## config.mk

```make
export PLATFORM = ihp-sg13g2
export DESIGN_NAME = display_scan_controller
export DESIGN_NICKNAME = d
export VERILOG_FILES = /design/src/rtl/disp_pkg.sv /design/src/rtl/display_pwm_timer.sv /design/src/rtl/display_scan_controller.sv
export SDC_FILE = /design/constraint.sdc
export NUM_CORES = 1
export LEC_CHECK = 0
export BUFFER_PORTS_ARGS = -buffer_cell sg13g2_buf_4
export CAP_MARGIN = 20
export CORE_ASPECT_RATIO = 0.7
export CORE_MARGIN = 20
export CORE_UTILIZATION = 45
export CTS_BUF_LIST = sg13g2_buf_16
export DETAILED_ROUTE_END_ITERATION = 12
export GPL_TIMING_DRIVEN = 0
export PLACE_DENSITY = 0.68
export SKIP_LAST_GASP = 1
export SLEW_MARGIN = 5
export SYNTH_ARGS = -nofsm -noshare
export SYNTH_HDL_FRONTEND = slang
export SYNTH_HIERARCHICAL = 1
export SYNTH_SLANG_ARGS = --single-unit
```

## constraint.sdc

```tcl
create_clock -name clock -period 2 [get_ports clock]
set_clock_uncertainty 0.15 [all_clocks]
set_input_delay 0.4 -clock clock [delete_from_list [all_inputs] [get_ports clock]]
set_output_delay 0.4 -clock clock [all_outputs]
set_load 0.03 [all_outputs]
```

## src/rtl/disp_pkg.sv

```systemverilog
// Shared constants, scan state type and the leading-zero blank helper for
// the multiplexed 7-segment display path.
package disp_pkg;

    localparam int NUM_DIGITS = 4;
    localparam int DIG_SEL_W  = 2;
    localparam int BRIGHT_W   = 3;

    typedef enum logic {
        IDLE = 1'b0,
        SCAN = 1'b1
    } scan_state_t;

    // True when digit 'sel' shows only a leading zero with no decimal point.
    // Digit 0 always stays lit so a zero value still shows "0".
    function automatic logic lz_blank(
        input logic [DIG_SEL_W-1:0]    sel,
        input logic [4*NUM_DIGITS-1:0] value,
        input logic [NUM_DIGITS-1:0]   dots
    );
        logic blank;
        blank = 1'b0;
        case (sel)
            2'd3:    blank = (value[15:12] == 4'h0) && !dots[3];
            2'd2:    blank = (value[15:8] == 8'h00) && !dots[2];
            2'd1:    blank = (value[15:4] == 12'h000) && !dots[1];
            default: blank = 1'b0;
        endcase
        return blank;
    endfunction

endpackage

```

## src/rtl/display_pwm_timer.sv

```systemverilog
// Slot timer: tick counter, slot-terminal flag, per-slot brightness sample
// and the registered PWM on-window for the digit being scanned.
module display_pwm_timer
    import disp_pkg::*;
#(
    parameter int CLK_DIV = 1000
)
(
    input  logic                clock,
    input  logic                reset,
    input  logic                advance,
    input  logic                active_next,
    input  logic [BRIGHT_W-1:0] brightness,
    output logic                slot_last,
    output logic                on_window
);

    localparam int TICK_W = $clog2(CLK_DIV);
    localparam int CMP_W  = $clog2(CLK_DIV + 1);
    localparam int STEP   = CLK_DIV / 8;

    logic [TICK_W-1:0]   tick;
    logic [TICK_W-1:0]   tick_next;
    logic [BRIGHT_W-1:0] bright_q;
    logic [BRIGHT_W-1:0] bright_eff;
    logic [CMP_W-1:0]    on_limit;

    assign slot_last = (tick == TICK_W'(CLK_DIV - 1));

    // Next tick, the brightness in force for the slot, and its on-window length
    always_comb begin
        // NOTE: every always_comb output gets a default first so no path leaves it unassigned (no latch).
        tick_next = '0;
        if (advance && !slot_last) begin
            tick_next = tick + TICK_W'(1);
        end
        // At tick 0 the live input is the value being sampled for this slot.
        bright_eff = (tick == '0) ? brightness : bright_q;
        // Widen before adding one so brightness 7 gives 8 steps, not 0.
        on_limit   = (CMP_W'(bright_eff) + CMP_W'(1)) * CMP_W'(STEP);
    end

    // Tick counter, slot brightness sample and registered on-window
    always_ff @(posedge clock or posedge reset) begin
        // NOTE: sequential state uses non-blocking assignments so all registers update from pre-edge values.
        if (reset) begin
            tick      <= '0;
            bright_q  <= '0;
            on_window <= 1'b0;
        end else begin
            tick <= tick_next;
            if (tick == '0) begin
                bright_q <= brightness;
            end
            on_window <= active_next && (CMP_W'(tick_next) < on_limit);
        end
    end

endmodule

```

## src/rtl/display_scan_controller.sv

```systemverilog
// 4-digit multiplexed display scan controller: digit-select sequencing,
// frame-start strobe and a valid/ready double buffer that commits only at
// frame boundaries. Optional build macro LEADING_ZERO_BLANK_EN blanks
// leading zero digits that carry no decimal point.
module display_scan_controller
    import disp_pkg::*;
#(
    parameter int CLK_DIV = 1000
)
(
    input  logic                    clock,
    input  logic                    reset,
    input  logic                    enable,
    input  logic [BRIGHT_W-1:0]     brightness,
    input  logic                    wr_valid,
    output logic                    wr_ready,
    input  logic [4*NUM_DIGITS-1:0] wr_value,
    input  logic [NUM_DIGITS-1:0]   wr_dots,
    output logic [DIG_SEL_W-1:0]    dig_sel,
    output logic                    digit_en,
    output logic [4*NUM_DIGITS-1:0] disp_value,
    output logic [NUM_DIGITS-1:0]   disp_dots,
    output logic                    frame_start
);

    localparam logic [DIG_SEL_W-1:0] LAST_DIGIT = DIG_SEL_W'(NUM_DIGITS - 1);

    scan_state_t                 state;
    scan_state_t                 state_next;
    logic                        slot_last;
    logic                        on_window;
    logic                        advance;
    logic                        frame_last;
    logic                        accept;
    logic                        commit;
    logic                        pending;
    logic [DIG_SEL_W-1:0]        dig_sel_next;
    logic                        frame_start_next;
    logic [4*NUM_DIGITS-1:0]     shadow_value;
    logic [NUM_DIGITS-1:0]       shadow_dots;

    assign advance    = (state == SCAN) && enable;
    assign frame_last = (state == SCAN) && slot_last && (dig_sel == LAST_DIGIT);
    assign wr_ready   = !pending;
    assign accept     = wr_valid && !pending;
    // While idle nothing is on screen to tear, so a pending shadow goes straight out.
    assign commit     = pending && ((state == IDLE) || frame_last);

    display_pwm_timer #(
        .CLK_DIV (CLK_DIV)
    ) u_pwm_timer (
        .clock       (clock),
        .reset       (reset),
        .advance     (advance),
        .active_next (enable),
        .brightness  (brightness),
        .slot_last   (slot_last),
        .on_window   (on_window)
    );

    // Scan state register
    always_ff @(posedge clock or posedge reset) begin
        if (reset) begin
            state <= IDLE;
        end else begin
            state <= state_next;
        end
    end

    // Next state: enable alone moves between idling and scanning
    always_comb begin
        state_next = state;
        case (state)
            IDLE:    if (enable)  state_next = SCAN;
            SCAN:    if (!enable) state_next = IDLE;
            default: state_next = IDLE;
        endcase
    end

    // Next digit select and frame strobe, registered below to align with the timer
    always_comb begin
        dig_sel_next     = '0;
        frame_start_next = 1'b0;
        case (state)
            IDLE: frame_start_next = enable;
            SCAN: begin
                if (enable) begin
                    dig_sel_next     = slot_last ? dig_sel + DIG_SEL_W'(1) : dig_sel;
                    frame_start_next = frame_last;
                end
            end
            default: ;
        endcase
    end

    // Registered scan outputs
    always_ff @(posedge clock or posedge reset) begin
        if (reset) begin
            dig_sel     <= '0;
            frame_start <= 1'b0;
        end else begin
            dig_sel     <= dig_sel_next;
            frame_start <= frame_start_next;
        end
    end

    // Handshake flag and committed display copy
    always_ff @(posedge clock or posedge reset) begin
        if (reset) begin
            pending    <= 1'b0;
            disp_value <= '0;
            disp_dots  <= '0;
        end else begin
            if (accept) begin
                pending <= 1'b1;
            end else if (commit) begin
                pending <= 1'b0;
            end
            if (commit) begin
                disp_value <= shadow_value;
                disp_dots  <= shadow_dots;
            end
        end
    end

    // Shadow capture on an accepted write
    always_ff @(posedge clock) begin
        // NOTE: shadow data has no reset; it is only ever read while pending is set, after a capture.
        if (accept) begin
            shadow_value <= wr_value;
            shadow_dots  <= wr_dots;
        end
    end

`ifdef LEADING_ZERO_BLANK_EN
    assign digit_en = on_window && !lz_blank(dig_sel, disp_value, disp_dots);
`else
    assign digit_en = on_window;
`endif

endmodule

```

==> results of run 1 <==
==> logic make-up after synthesis <==
family,after synthesis,synth area share
flops,59,0.581
simple gates,57,0.106
compound gates,31,0.0656
xor+xnor,12,0.0350
other cells,1,0.00146
buf+inv,23,0.0416
mux,46,0.170
==> worst paths after layout <==
path / startpoint / endpoint / depth (start not counted)
setup / recovery: u_pwm_timer/tick[9]$_DFF_PP0_ / u_pwm_timer/on_window$_DFF_PP0_ / 9
hold / removal: enable / state$_DFF_PP0_ / 1
setup reg to reg: u_pwm_timer/tick[9]$_DFF_PP0_ / u_pwm_timer/on_window$_DFF_PP0_ / 9
hold reg to reg: state$_DFF_PP0_ / frame_start$_DFF_PP0_ / 1
max in group asynchronous: reset / disp_dots[2]$_DFFE_PP0P_ / 5
min in group asynchronous: reset / disp_value[9]$_DFFE_PP0P_ / 3
==> layout make-up <==
| class | instances | area share |
|---|---|---|
| Timing Repair Buffer | 66 | 0.127 |
| Inverter | 16 | 0.0131 |
| Buffer | 7 | 0.0174 |
| Tie cell | 20 | 0.0214 |
| Clock inverter | 5 | 0.00401 |
| Multi-Input combinational cell | 146 | 0.277 |
| Clock buffer | 17 | 0.114 |
| Sequential cell | 59 | 0.427 |
==> state kept, by name, indices dropped and copies added, names as in the netlist <==
register	count
disp_value	16
shadow_value	16
u_pwm_timer/tick	10
disp_dots	4
shadow_dots	4
u_pwm_timer/bright_q	3
dig_sel	2
frame_start	1
pending	1
state	1
u_pwm_timer/on_window	1
==> Yosys cell counts <==
cell / n
nor4_1: 3
nor2b_1: 3
and2_1: 1
a22oi_1: 2
buf_8: 3
inv_1: 15
and4_1: 2
nand2b_2: 1
or4_2: 1
tiehi: 1
xnor2_1: 8
and4_2: 1
buf_2: 2
a21o_1: 1
nand4_1: 4
nand3_1: 4
mux2_1: 40
a21oi_1: 8
nor3_1: 3
a21oi_2: 1
buf_4: 2
or4_1: 2
dfrbpq_1: 59
nand3b_1: 1
o21ai_1: 13
a21o_2: 1
or2_1: 2
inv_2: 1
xor2_1: 4
nand2b_1: 2
a221oi_1: 5
nand2_1: 10
mux2_2: 6
nor2_1: 17
==> routing by layer <==
metal | vias up | global-route usage
Metal1 | 1047 | -
Metal2 | 882 | 0.135
Metal5 | - | 0
Metal3 | 21 | 0.114
Metal4 | 0 | 0
==> worst max-delay path: cells and delay by family (launching register included) <==
kind,cells,cell delay (ps)
AOI/OAI and AO/OA,3,450
muxes,1,170
buffers and inverters,2,180
DFF,1,210
and+or+nand+nor,3,560
==> per-stage QoR <==
stage	std cells	util	total power [mW]	hold slack [ps]	instance area, um2
finish	336	0.652	4.43	144	6790
global route	336	0.652	4.57	128	6790
CTS	335	0.649	4.46	125	6770
detailed placement	312	0.571	2.78	136	5950
global placement	299	0.562	2.77	136	5860
floorplan	248	-	2.46	121	5110
==> power by group <==
part,switching (mW),internal [mW]
combinational,0.323,0.378
clock,0.442,1.23
sequential,0.101,1.96
total,0.866,3.57
==> what timing repair did <==
item	in CTS	in global routing
gates resized for setup	1	9
endpoints found under the hold margin	0	0
setup buffers	1	1
endpoints found under the setup margin	17	16
pin swaps	1	5
==> metrics, run 1 <==
wl on Metal2 4200 um; status finished, violations left; sequential cell area fraction in the yosys report 0.581; post-synth top area share 0.581; DR DRC count 0; R2R Setup Slk 120 ps; Setup Viol. Count Final 0; DR vias 1950; Sequential Area 2900 um2; DR iter-0 viols 75; first-pass GRT wire length 14100 um; root buf cell buf_16; RSZ-0062 raised after global routing false; max cap viols 0; cts bufs inserted 17; final worst path period share 0.942; Yosys Warn Count 4; # IOs 52; area grow syn2layout 36.5%; VDD IR max 21.7 mV; H-Tree Depth 4; quantity of hold-fixing buffers added after cts 0; vias per std cell 5.80; fin worst setup slack 116 ps; worst stage delay on the critical path 280 ps; ANT cells 0; routed length on Metal4 49 um; CTS max path bufs 2; worst-margin pin slew 261 ps; Core Region 10400 um2; Starting Density 0.478; Final min period 1880 ps; Worst path slowest cell or4_2; failing checks max-fanout violations; flops & latches, synth 59; share of cells above drive strength 1 0.286; multi-input logic area 1880 um2; ANT nets after route 0; Place WS -248 ps; die area 21200 um2; CP arrival 1780 ps; largest cells by area after synthesis dfrbpq_1 (58%), mux2_1 (15%), nor2_1 (2.5%); crit path capture type flop; pins over their fanout limit 1; drt total wl 8940 um; Crit Path Class flop to flop; FMAX 0.531 GHz; Hold Vio Cnt, Final 0; I/O Buffers 51; largest net degree at the start of global routing 17; Well Taps 0; cell-by-cell listing of the critical path or4_2 > or4_1 > buf_4 > buf_4 > mux2_2 > a221oi_1 > a21o_2 > nand3b_1 > o21ai_1; worst rel slew slack 0.896; Leakage 289 nW; routed wl Metal3 4690 um; number of global-route vias before repair 2146; Max FO, Critical Path 8; CP most frequent cell buf_4; Slew Limit Fails 0; Congestion Overflow GR 0; Routed WL per cell 26.6 um; Die Wd 166 um; Setup TNS 0 ps; fill count 484; clk sinks 59; Critical Path RT 1900 ps; Netlist Area Pre-Place 4980 um2; Hold/Removal Path Class primary input to flop; initial antenna violation count 0; Distinct cells, synth 34; row count 22; Mapped Cells 229; DRT Pass-1 Iters 4; DR top layer Metal4; post-synthesis average cell area 21.7 um2; worst skew pair latency 210 ps; Die Height 128 um; Pwr per Cell Area 653 nW/um2; commonest cells after routing, fill and taps aside dfrbpq_1 (55), buf_4 (54), mux2_1 (40); nets@finish 360; most common cell after layout, fill and taps aside dfrbpq_1; CTS clk-pin slew, worst paths 20 ps; Total GRT Usage 0.0615; Yosys top cell by area dfrbpq_1; CP startpoint kind flop; GPL Wtd Cong 0.521; TritonCTS clock tree done; dpl hpwl 6740 um
No activity file was read; power rests on OpenSTA's default activity.
==> run 2, diff against run 1 <==
--- a/config.mk
+++ b/config.mk
@@ -11,9 +11,12 @@
 export CORE_MARGIN = 20
 export CORE_UTILIZATION = 45
 export CTS_BUF_LIST = sg13g2_buf_16
+export CTS_CLUSTER_DIAMETER = 60
 export DETAILED_ROUTE_END_ITERATION = 12
 export GPL_TIMING_DRIVEN = 0
+export HOLD_SLACK_MARGIN = 0.12
 export PLACE_DENSITY = 0.68
+export REMOVE_ABC_BUFFERS = 1
 export SKIP_LAST_GASP = 1
 export SLEW_MARGIN = 5
 export SYNTH_ARGS = -nofsm -noshare
==> metrics, run 2 (synthesis gave the netlist of run 1 again) <==
Crit Path Class flop to flop; post-layout util 0.641; Starting Density 0.478; share of cells above drive strength 1 0.251; Max FO, Critical Path 8; final worst path period share 0.934; crit path capture type flop; cell-by-cell listing of the critical path or4_1 > or4_1 > buf_1 > mux2_2 > a221oi_1 > a21o_2 > nand3b_1 > o21ai_1; Setup TNS 0 ps; DRT Pass-1 Iters 4; CP bufs+invs 1; Routed WL per cell 26.5 um; Die Wd 166 um; worst hold slack 121 ps; Leakage 294 nW; Slew Limit Fails 0; root buf cell buf_16; DP Area 5850 um2; GPL Wtd Cong 0.517; Hold Vio Cnt, Final 0; dpl hpwl 6710 um; number of global-route vias before repair 2071; Pwr per Cell Area 660 nW/um2; RSZ-0062 raised after global routing false; Final min period 1870 ps; VDD IR max 7.49 mV; CP arrival 1780 ps; fill count 479; H-Tree Depth 4; worst-margin pin slew 278 ps; CTS max path bufs 2; Die Height 128 um; most common cell after layout, fill and taps aside dfrbpq_1; failing checks max-fanout violations; # IOs 52; I/O Buffers 51; vias per std cell 5.73; worst skew pair latency 210 ps; CTS clk-pin slew, worst paths 20 ps; Setup Viol. Count Final 0; DR vias 1897; Place WS -264 ps; pins over their fanout limit 1; crit-path leading delay family simple AND/OR/NAND/NOR gates; biggest regs disp_value x16, shadow_value x16, u_pwm_timer/tick x10; Hold/Removal Path Class flop to flop; Well Taps 0; clk sinks 59; Pwr Total 4.40 mW; row count 22; TritonCTS clock tree done; worst stage delay on the critical path 270 ps; first-pass GRT wire length 13600 um; commonest cells after routing, fill and taps aside dfrbpq_1 (59), buf_4 (51), mux2_1 (40); initial antenna violation count 0; status finished, violations left; Total GRT Usage 0.0600; worst rel slew slack 0.889; area grow syn2layout 34.1%; nets@finish 355; die area 21200 um2; Worst path slowest cell or4_1; ANT cells 0; Critical Path RT 1910 ps; ANT nets after route 0; drt total wl 8760 um; fin worst setup slack 131 ps; Core Region 10400 um2; CP startpoint kind flop; final instance area 6670 um2; FMAX 0.535 GHz; largest net degree at the start of global routing 17; cts bufs inserted 17; Placed Cells 307; DR DRC count 0; count of non-filler cells in the finished layout 331; max cap viols 0; CP most frequent cell or4_1; Congestion Overflow GR 0; DR iter-0 viols 75
==> run 2: cell types whose count changed in the layout (fill, tap and decap cells not counted) <==
cell      before  now
buf_1         11   15
dfrbpq_2       4    0
buf_4         54   51
dfrbpq_1      55   59
buf_8          3    0
buf_2          5    2
==> run 2: cell type report <==
cell class	instances	area, um2	share of cell area
Tie cell	20	145	0.0218
Timing Repair Buffer	68	867	0.130
Clock inverter	5	27.2	0.00408
Multi-Input combinational cell	146	1880	0.282
Inverter	16	88.9	0.0133
Clock buffer	17	771	0.116
Sequential cell	59	2890	0.433
==> run 2: per-layer routing <==
metal / track usage / wire [um] / vias to the layer above
Metal1: - / - / 1033
Metal2: 0.139 / 4280 / 841
Metal3: 0.106 / 4370 / 23
Metal4: 0 / 110 / 0
Metal5: 0 / 0 / -
==> run 2: final timing paths <==
path                                               start                              end  slack, ps  depth (start not counted)
max                        u_pwm_timer/tick[8]$_DFF_PP0_  u_pwm_timer/on_window$_DFF_PP0_        130                          8
min in group asynchronous                          reset       disp_value[11]$_DFFE_PP0P_        390                          3
min reg2reg                u_pwm_timer/tick[0]$_DFF_PP0_    u_pwm_timer/tick[0]$_DFF_PP0_        120                          1
min                        u_pwm_timer/tick[0]$_DFF_PP0_    u_pwm_timer/tick[0]$_DFF_PP0_        120                          1
max reg2reg                u_pwm_timer/tick[8]$_DFF_PP0_  u_pwm_timer/on_window$_DFF_PP0_        130                          8
max in group asynchronous                          reset         disp_dots[2]$_DFFE_PP0P_        750                          5
==> run 2: power breakdown <==
part	total, mW	internal, mW	switching [mW]
Clock	1.66	1.23	0.430
Combinational	0.679	0.365	0.315
Sequential	2.06	1.96	0.102
Total	4.40	3.55	0.847
==> run 2: what timing repair did <==
item                                    CTS  global route
setup buffers                             0             2
gates cloned                              0             0
endpoints found under the setup margin   16            16
gates resized for setup                   3             0
pin swaps                                 0             1
hold buffers                              0             0
==> run 3, diff against run 2 <==
--- a/config.mk
+++ b/config.mk
@@ -9,14 +9,12 @@
 export CAP_MARGIN = 20
 export CORE_ASPECT_RATIO = 0.7
 export CORE_MARGIN = 20
-export CORE_UTILIZATION = 45
+export CORE_UTILIZATION = 35
 export CTS_BUF_LIST = sg13g2_buf_16
 export CTS_CLUSTER_DIAMETER = 60
 export DETAILED_ROUTE_END_ITERATION = 12
 export GPL_TIMING_DRIVEN = 0
 export HOLD_SLACK_MARGIN = 0.12
-export PLACE_DENSITY = 0.68
-export REMOVE_ABC_BUFFERS = 1
 export SKIP_LAST_GASP = 1
 export SLEW_MARGIN = 5
 export SYNTH_ARGS = -nofsm -noshare
==> metrics, run 3 (synthesis gave the netlist of run 1 again) <==
DR DRC count 0; Placed Cells 312; vias per std cell 5.79; reg2reg start u_pwm_timer/tick[8]$_DFF_PP0_; area grow syn2layout 36.0%; crit path capture type flop; fill count 703; count of non-filler cells in the finished layout 335; worst rel slew slack 0.885; TritonCTS clock tree done; Int Pwr 3.57 mW; most common cell after layout, fill and taps aside dfrbpq_1; pins over their fanout limit 1; Net Switching 0.869 mW; Min-Delay Path Depth 1; DR iter-0 viols 107; Slew Limit Fails 0; number of global-route vias before repair 2114; share of cells above drive strength 1 0.269; DR vias 1939; Well Taps 0; largest net degree at the start of global routing 17; RSZ-0062 raised after global routing false; clk sinks 59; cts bufs inserted 17; Hold Vio Cnt, Final 0; HP Start state$_DFF_PP0_; Routed WL per cell 26.5 um; Hold/Removal Path Class flop to flop; Final min period 1900 ps; CTS clk-pin slew, worst paths 20 ps; Hold Path End frame_start$_DFF_PP0_; ANT nets after route 0; Die Height 140 um; failing checks max-fanout violations; Critical Path RT 1910 ps; I/O Buffers 51; dpl hpwl 6870 um; Starting Density 0.371; Crit Path Class flop to flop; Switching Fraction 0.196; CTS max path bufs 2; initial antenna violation count 0; Core Region 13400 um2; final worst path period share 0.949; H-Tree Depth 4; worst reg2reg path endpoint u_pwm_timer/on_window$_DFF_PP0_; # IOs 52; first-pass GRT wire length 13800 um; die area 25500 um2; multi-input logic area 1880 um2; row count 25; Sequential Area 2890 um2; worst-margin pin slew 289 ps; Die Wd 183 um; max cap viols 0; GPL Wtd Cong 0.499; Total GRT Usage 0.0494; FMAX 0.527 GHz; ANT cells 0; Max FO, Critical Path 8; Pwr Total 4.44 mW; Leakage 482 nW; r2r worst-path depth 9; Congestion Overflow GR 0; R2R Setup Slk 100 ps; CP arrival 1810 ps; CP startpoint kind flop; biggest regs disp_value x16, shadow_value x16, u_pwm_timer/tick x10; Pwr per Cell Area 655 nW/um2; power share of the sequential group 0.465; worst skew pair latency 210 ps; Setup Viol. Count Final 0; nets@finish 359; Clk network pwr share 0.377; Comb power frac 0.158; root buf cell buf_16; DRT Pass-1 Iters 4; drt total wl 8860 um; VDD IR max 4.88 mV; status finished, violations left; commonest cells after routing, fill and taps aside dfrbpq_1 (59), buf_4 (53), mux2_1 (40)
==> run 3: cell types whose count changed in the layout (fill, tap and decap cells not counted) <==
cell / previous run / this run
buf_4: 51 / 53
buf_1: 15 / 12
buf_2: 2 / 4
buf_8: 0 / 3
==> run 3: how the worst max path moves through the flow <==
stage | from | end | slack [ps]
6_report | u_pwm_timer/tick[8]$_DFF_PP0_ | u_pwm_timer/on_window$_DFF_PP0_ | 100
5_1_grt | u_pwm_timer/tick[1]$_DFF_PP0_ | disp_value[9]$_DFFE_PP0P_ | 10
2_1_floorplan | u_pwm_timer/tick[8]$_DFF_PP0_ | disp_dots[0]$_DFFE_PP0P_ | 390
3_3_place_gp | u_pwm_timer/tick[8]$_DFF_PP0_ | disp_dots[1]$_DFFE_PP0P_ | 5
4_1_cts | u_pwm_timer/tick[0]$_DFF_PP0_ | disp_dots[2]$_DFFE_PP0P_ | 2
3_5_place_dp | u_pwm_timer/tick[0]$_DFF_PP0_ | disp_dots[2]$_DFFE_PP0P_ | -360
==> run 3: power by group through the flow <==
stage	logic, mW	registers [mW]	clock network, mW
after floorplan	0.256	2.20	0
after global placement	0.695	2.06	0
after detailed placement	0.710	2.08	0
after CTS	0.714	2.07	1.70
after global routing	0.748	2.08	1.74
final	0.700	2.06	1.67
==> run 3: final cells by class <==
cell class                 count  area share
buffer                         7      0.0174
timing repair buffer          65       0.125
multi-input combinational    146       0.278
sequential                    59       0.427
inverter                      16      0.0131
clock inverter                 5     0.00402
tie                           20      0.0214
clock buffer                  17       0.114
==> run 3: per-layer routing <==
metal   global-route usage  routed length (um)
Metal4                   0                  83
Metal3              0.0867                4360
Metal5                   0                   0
Metal2               0.114                4420
==> run 3: per-stage QoR <==
| step | util | hold slack [ps] | setup TNS (ps) | setup WS (ps) | area, um2 |
|---|---|---|---|---|---|
| 3_3_place_gp | 0.436 | 135 | 0 | 5.01 | 5860 |
| 3_5_place_dp | 0.443 | 140 | -5530 | -357 | 5950 |
| 4_1_cts | 0.504 | 126 | 0 | 2.36 | 6770 |
| 2_1_floorplan | - | 121 | 0 | 391 | 5110 |
| 5_1_grt | 0.504 | 134 | 0 | 12.8 | 6770 |
| 6_report | 0.504 | 145 | 0 | 103 | 6770 |
==> run 3: critical path, cell delays in order (launching register included) <==
cell	delay, ps
dfrbpq_1	240
or4_1	260
or4_1	200
buf_4	90
buf_1	150
mux2_2	200
a221oi_1	150
a21o_2	110
nand3b_1	80
o21ai_1	130
==> run 3: repair_timing <==
action	4_1_cts	5_1_grt
setup buffers	1	0
pin swaps	1	1
hold endpoints to repair	0	0
setup endpoints to repair	22	17
gates resized for setup	1	2
cloned	0	0
hold buffers	0	0
